===== config.mk =====
export PLATFORM = ihp-sg13g2
export DESIGN_NAME = mult_div_unit
export DESIGN_NICKNAME = d
export VERILOG_FILES = /design/src/rtl/mdu_pkg.sv /design/src/rtl/mdu_sign_fix.sv /design/src/rtl/mult_div_unit.sv
export SDC_FILE = /design/constraint.sdc
export NUM_CORES = 1
export LEC_CHECK = 0
export ABC_AREA = 0
export BUFFER_PORTS_ARGS = -buffer_cell sg13g2_buf_2
export CORE_UTILIZATION = 40
export DETAILED_ROUTE_END_ITERATION = 8
export GPL_ROUTABILITY_DRIVEN = 0
export GPL_TIMING_DRIVEN = 0
export SLEW_MARGIN = 20
export SYNTH_ARGS = -nofsm -noshare
export SYNTH_HDL_FRONTEND = slang
export SYNTH_SLANG_ARGS = --single-unit

===== constraint.sdc =====
create_clock -name clock -period 3.9 [get_ports clock]
set_input_delay 0.585 -clock clock [delete_from_list [all_inputs] [get_ports clock]]
set_output_delay 0.585 -clock clock [all_outputs]
set_load 0.02 [all_outputs]

===== src/rtl/mdu_pkg.sv =====
// Shared types and constants for the multiply/divide unit.
package mdu_pkg;

  localparam int unsigned MDU_ITER = 32;

  typedef enum logic [1:0] {OP_MULT, OP_MULTU, OP_DIV, OP_DIVU} mdu_op_t;
  typedef enum logic [1:0] {IDLE, MUL, DIV, FIN} mdu_state_t;

  // Multiply iterations needed for a multiplier magnitude: MSB index + 1, minimum 1.
  function automatic logic [7:0] mul_iters(input logic [63:0] mag);
    logic [7:0] n;
    n = 8'd1;
    for (int i = 0; i < 64; i++) begin
      if (mag[i]) n = 8'(i + 1);
    end
    return n;
  endfunction

endpackage


===== src/rtl/mdu_sign_fix.sv =====
// Conditional two's-complement negation of a hi/lo pair, either per half or as one
// double-width value (wide_i, controlled by neg_lo_i).
module mdu_sign_fix #(
  parameter int unsigned DATA_W = 32
) (
  input  logic [DATA_W-1:0] hi_i,
  input  logic [DATA_W-1:0] lo_i,
  input  logic              neg_hi_i,
  input  logic              neg_lo_i,
  input  logic              wide_i,
  output logic [DATA_W-1:0] hi_o,
  output logic [DATA_W-1:0] lo_o
);

  logic [2*DATA_W-1:0] wide_in;
  logic [2*DATA_W-1:0] wide_neg;

  assign wide_in  = {hi_i, lo_i};
  assign wide_neg = '0 - wide_in;

  always_comb begin
    hi_o = hi_i;
    lo_o = lo_i;
    if (wide_i) begin
      if (neg_lo_i) {hi_o, lo_o} = wide_neg;
    end else begin
      if (neg_hi_i) hi_o = '0 - hi_i;
      if (neg_lo_i) lo_o = '0 - lo_i;
    end
  end

endmodule


===== src/rtl/mult_div_unit.sv =====
// Sequential MULT/MULTU/DIV/DIVU unit with HI/LO registers and MTHI/MTLO writes.
// Define MDU_EARLY_TERM_EN to stop multiplies after the highest set multiplier bit.
module mult_div_unit
  import mdu_pkg::*;
#(
  parameter int unsigned DATA_W = 32
) (
  input  logic              clock,
  input  logic              reset,
  input  logic              start,
  input  logic [1:0]        op,
  input  logic [DATA_W-1:0] a,
  input  logic [DATA_W-1:0] b,
  input  logic              hi_we,
  input  logic              lo_we,
  input  logic [DATA_W-1:0] wdata,
  output logic              busy,
  output logic              done,
  output logic              div_zero,
  output logic [DATA_W-1:0] hi,
  output logic [DATA_W-1:0] lo
);

  localparam int unsigned W2 = 2 * DATA_W;

  mdu_state_t        state_q;
  logic [W2-1:0]     acc_q, acc_nx;
  logic [W2-1:0]     mcand_q, mcand_nx;
  logic [DATA_W-1:0] mplier_q, mplier_nx;
  logic [7:0]        cnt_q, mul_n;
  logic              neg_hi_q, neg_lo_q, dz_pend_q, done_q, dz_q;
  logic [DATA_W-1:0] hi_q, lo_q;

  logic              is_signed;
  logic [DATA_W-1:0] a_mag, b_mag, res_hi, res_lo;
  logic [DATA_W:0]   rem_sh, rem_new;
  logic              q_bit;

  assign is_signed = (op == OP_MULT) || (op == OP_DIV);

  mdu_sign_fix #(.DATA_W(DATA_W)) u_opnd_fix (
    .hi_i     (a),
    .lo_i     (b),
    .neg_hi_i (is_signed & a[DATA_W-1]),
    .neg_lo_i (is_signed & b[DATA_W-1]),
    .wide_i   (1'b0),
    .hi_o     (a_mag),
    .lo_o     (b_mag)
  );

`ifdef MDU_EARLY_TERM_EN
  assign mul_n = mul_iters(64'(b_mag));
`else
  assign mul_n = 8'(MDU_ITER);
`endif

  // Multiply: acc += mcand when the multiplier LSB is set. Divide: acc holds {rem, dividend/quotient}.
  always_comb begin
    acc_nx    = acc_q;
    mcand_nx  = mcand_q;
    mplier_nx = mplier_q;
    rem_sh    = '0;
    rem_new   = '0;
    q_bit     = 1'b0;
    if (state_q == DIV) begin
      rem_sh  = {acc_q[W2-1:DATA_W], acc_q[DATA_W-1]};
      q_bit   = rem_sh >= {1'b0, mcand_q[DATA_W-1:0]};
      rem_new = q_bit ? rem_sh - {1'b0, mcand_q[DATA_W-1:0]} : rem_sh;
      acc_nx  = {rem_new[DATA_W-1:0], acc_q[DATA_W-2:0], q_bit};
    end else begin
      if (mplier_q[0]) acc_nx = acc_q + mcand_q;
      mcand_nx  = mcand_q << 1;
      mplier_nx = mplier_q >> 1;
    end
  end

  mdu_sign_fix #(.DATA_W(DATA_W)) u_res_fix (
    .hi_i     (acc_nx[W2-1:DATA_W]),
    .lo_i     (acc_nx[DATA_W-1:0]),
    .neg_hi_i (neg_hi_q),
    .neg_lo_i (neg_lo_q),
    .wide_i   (state_q == MUL),
    .hi_o     (res_hi),
    .lo_o     (res_lo)
  );

  always_ff @(posedge clock) begin
    if (reset) begin
      state_q   <= IDLE;
      acc_q     <= '0;
      mcand_q   <= '0;
      mplier_q  <= '0;
      cnt_q     <= '0;
      neg_hi_q  <= 1'b0;
      neg_lo_q  <= 1'b0;
      dz_pend_q <= 1'b0;
      done_q    <= 1'b0;
      dz_q      <= 1'b0;
      hi_q      <= '0;
      lo_q      <= '0;
    end else begin
      done_q <= 1'b0;
      dz_q   <= 1'b0;
      case (state_q)
        IDLE: begin
          if (start) begin
            // done_q high means this is the completion cycle; start is ignored there.
            if (!done_q) begin
              neg_hi_q  <= is_signed & a[DATA_W-1];
              neg_lo_q  <= is_signed & (a[DATA_W-1] ^ b[DATA_W-1]);
              dz_pend_q <= 1'b0;
              if (!op[1]) begin
                acc_q    <= '0;
                mcand_q  <= {{DATA_W{1'b0}}, a_mag};
                mplier_q <= b_mag;
                cnt_q    <= mul_n;
                state_q  <= MUL;
              end else if (b == '0) begin
                dz_pend_q <= 1'b1;
                state_q   <= FIN;
              end else begin
                acc_q   <= {{DATA_W{1'b0}}, a_mag};
                mcand_q <= {{DATA_W{1'b0}}, b_mag};
                cnt_q   <= 8'(MDU_ITER);
                state_q <= DIV;
              end
            end
          end else begin
            if (hi_we) hi_q <= wdata;
            if (lo_we) lo_q <= wdata;
          end
        end
        MUL, DIV: begin
          acc_q    <= acc_nx;
          mcand_q  <= mcand_nx;
          mplier_q <= mplier_nx;
          cnt_q    <= cnt_q - 8'd1;
          if (cnt_q == 8'd1) begin
            hi_q    <= res_hi;
            lo_q    <= res_lo;
            state_q <= FIN;
          end
        end
        FIN: begin
          done_q    <= 1'b1;
          dz_q      <= dz_pend_q;
          dz_pend_q <= 1'b0;
          state_q   <= IDLE;
        end
        default: state_q <= IDLE;
      endcase
    end
  end

  assign busy     = (state_q != IDLE);
  assign done     = done_q;
  assign div_zero = dz_q;
  assign hi       = hi_q;
  assign lo       = lo_q;

endmodule

==> results.yml <==
status:
  outcome: "finished with violations"
  violations: "negative setup slack"
clock_tree:
  root_buffer: "buf_16"
  hold_buffers: 0
  cts_tree: "built"
  h-tree-depth: 3
  insertion_delay_ns: 0.29
  clkSinkCount: 239
  cts_buffers: 39
  path_clk_slew_ns: 0.03
  clockBufferDepth: 3
worst_hold_path:
  hp-class: "reg2reg"
critical_path:
  arrival_ns: 4.14
  cp-end-kind: "flop"
  critical_path.most_common_cell: "buf_2"
  cpPeakStageDelay_ns: 0.38
  cp_max_fo: 8
  cpMaxStageDelayCell: "a221oi_1"
  crit_required_ns: 4.05
  path_class: "reg2reg"
  setup.worst_path.start_class: "flop"
power_and_ir_drop:
  ir_drop_v: 0.00485
  powerDensity_mw_per_mm2: 177
  p_leak_nw: 3620
job:
  max-cap-violations: 0
logic_synthesis:
  syn-cell-area_sq_mm: 0.0431
  synthFlopType: "dfrbpq_1"
  seq_area_frac_synth: 0.272
  synth.distinct_cells: 39
  yosys_warnings: 1
  avgSynthCellArea_sq_um: 12.2
  ys_ff_latch: 239
  synthCells: 3537
final_layout:
  fin_nets: 4416
  area_growth_pct: 20.6
  antenna_cells: 0
  final_util: 0.487
  layout-drive-gt1-share: 0.134
  num-fill-cells: 6698
floorplan:
  die_height_um: 363
  io_pins: 170
  core_sq_mm: 0.107
  tap-cell-count: 0
  num_rows: 86
  die_w_um: 363
  initial_core_util: 0.404
  die_area_sq_mm: 0.132
route:
  drtIter0Drc: 2999
  ant_nets: 0
  wl_per_cell_um: 35.4
  post-route-drc-count: 0
  totalWireLength_um: 153000
  dr.pass1.iters: 5
  dr_wl_metal3_um: 70200
  routed-wl-metal4_um: 15700
  vias_per_cell: 6.63
  wl_metal2_um: 64500
  vias: 28600
timing:
  timing.hold.ws_ns: 0.268
  fmax_ghz: 0.250
  grt_setup_unrepaired: "true"
  fanout_violations: 0
  fin_skew_ns: 0.0169
  final_hold_viol_count: 0
  finalCriticalPeriod_ns: 3.99
  worstMarginPinSlew_ns: 0.457
  relSlewSlack: 0.818
  drv_slew: 0
  finalSetupTns_ns: -0.432
  setup_viol: 8
  post-route-period-util: 1.02
  fin_ws_ns: -0.0925
placed_design:
  numPortBuffers: 161
  hpwlAfterDp_um: 126000
  dpl_worst_slack_ns: -2.00
global_routing:
  grt_pass1_wl_um: 213000
  grt_use_total: 0.146
  antenna_found_initial: 0
  first_global_vias: 26600
  grt-ovfl-total: 0
  grt_max_degree: 9
[synth_stat cells, types with 68 or more instances]
cell type,n,area share
nor3_1,151,0.032
a21oi_1,310,0.065
a22oi_1,100,0.025
xnor2_1,185,0.062
nand2b_1,68,0.014
nor2_1,474,0.080
xor2_1,98,0.033
nand3_1,81,0.017
a221oi_1,93,0.031
buf_2,88,0.019
o21ai_1,249,0.052
inv_1,101,0.013
buf_1,312,0.053
dfrbpq_1,239,0.27
nand2_1,432,0.073
[critical path, delay by kind of cell (launching register included)]
family / cells / cell delay [ns]
compound gates: 5 / 0.69
xor+xnor: 1 / 0.17
buf+inv: 13 / 1.40
flops: 1 / 0.17
mux: 1 / 0.14
simple gates: 11 / 1.26
[through the flow]
stage / area [sq um] / std cells / total power [mW]
after floorplan: 44800 / 3775 / 5.45
after global placement: 46300 / 3936 / 6.33
after detailed placement: 48000 / 4181 / 6.52
after CTS: 50900 / 4259 / 8.99
after global routing: 51900 / 4314 / 9.50
final: 51900 / 4314 / 9.21
[final cells by class]
cell class | instances | area, sq um | area share
Buffer | 427 | 3830 | 0.0738
Clock buffer | 41 | 1860 | 0.0358
Clock inverter | 1 | 5.44 | 0.000105
Inverter | 101 | 570 | 0.0110
Multi-Input combinational cell | 2750 | 27400 | 0.527
Sequential cell | 239 | 11700 | 0.226
Tie cell | 239 | 1730 | 0.0334
Timing Repair Buffer | 516 | 4840 | 0.0933
[per-layer routing]
layer	vias up	global-route usage	share of wire
Metal1	13500	-	-
Metal4	88	0.0168	0.10
Metal3	1696	0.246	0.46
Metal2	13300	0.321	0.42
Metal5	-	0.00619	0.014
[cells in the final DEF, fill, tap and decap left out, types with 13 or more instances in the layout]
cell type / Yosys / final
a21o_1: 59 / 57
a21oi_1: 310 / 294
a21oi_2: 1 / 17
a221oi_1: 93 / 93
a22oi_1: 100 / 100
and2_1: 63 / 62
and3_1: 30 / 30
and4_1: 13 / 13
buf_1: 312 / 499
buf_16: 0 / 43
buf_2: 88 / 320
buf_4: 36 / 90
buf_8: 10 / 32
dfrbpq_1: 239 / 233
inv_1: 101 / 99
mux2_1: 42 / 41
nand2_1: 432 / 424
nand2b_1: 68 / 66
nand3_1: 81 / 81
nand3b_1: 26 / 26
nand4_1: 56 / 56
nor2_1: 474 / 466
nor2b_1: 45 / 42
nor3_1: 151 / 144
nor4_1: 53 / 39
nor4_2: 11 / 25
o21ai_1: 249 / 249
or2_1: 56 / 55
or3_1: 29 / 29
or4_1: 15 / 15
tiehi: 1 / 239
xnor2_1: 185 / 185
xor2_1: 98 / 98
[kinds of logic (layout without fill, tap and decap cells)]
group / count (synthesis) / in the layout / share of synthesized area
simple gates: 1612 / 1612 / 0.321
mux: 43 / 43 / 0.0186
xor+xnor: 283 / 283 / 0.0954
buf+inv: 547 / 1086 / 0.101
other cells: 1 / 239 / 0.000168
flops: 239 / 239 / 0.272
compound gates: 812 / 812 / 0.192
[registers in the layout, indices dropped and copies added, names as in the netlist, 2 cells and up]
| signal | cells |
|---|---|
| mcand_q | 64 |
| state_q | 2 |
| hi | 32 |
| mplier_q | 32 |
| lo | 32 |
| cnt_q | 8 |
| acc_q | 64 |
[worst paths after layout]
kind	startpoint	to	slack, ns	cells past startpoint
setup / recovery	mcand_q[16]	hi[30]	-0.09	31
hold / removal	dz_pend_q	div_zero	0.27	1
setup reg to reg	mcand_q[16]	hi[30]	-0.09	31
hold reg to reg	dz_pend_q	div_zero	0.27	1
[repair_timing]
item | CTS | global route
setup buffers | 41 | 70
cloned | 0 | 0
pin swaps | 44 | 91
gates resized for setup | 165 | 144
setup endpoints to repair | 201 | 192
[power breakdown]
part / total [mW] / internal, mW / switching [mW]
clock network: 2.40 / 1.53 / 0.866
registers: 3.69 / 3.62 / 0.0703
logic: 3.12 / 1.12 / 2.01
total: 9.21 / 6.27 / 2.94
No activity file was read; power rests on OpenSTA's default activity.
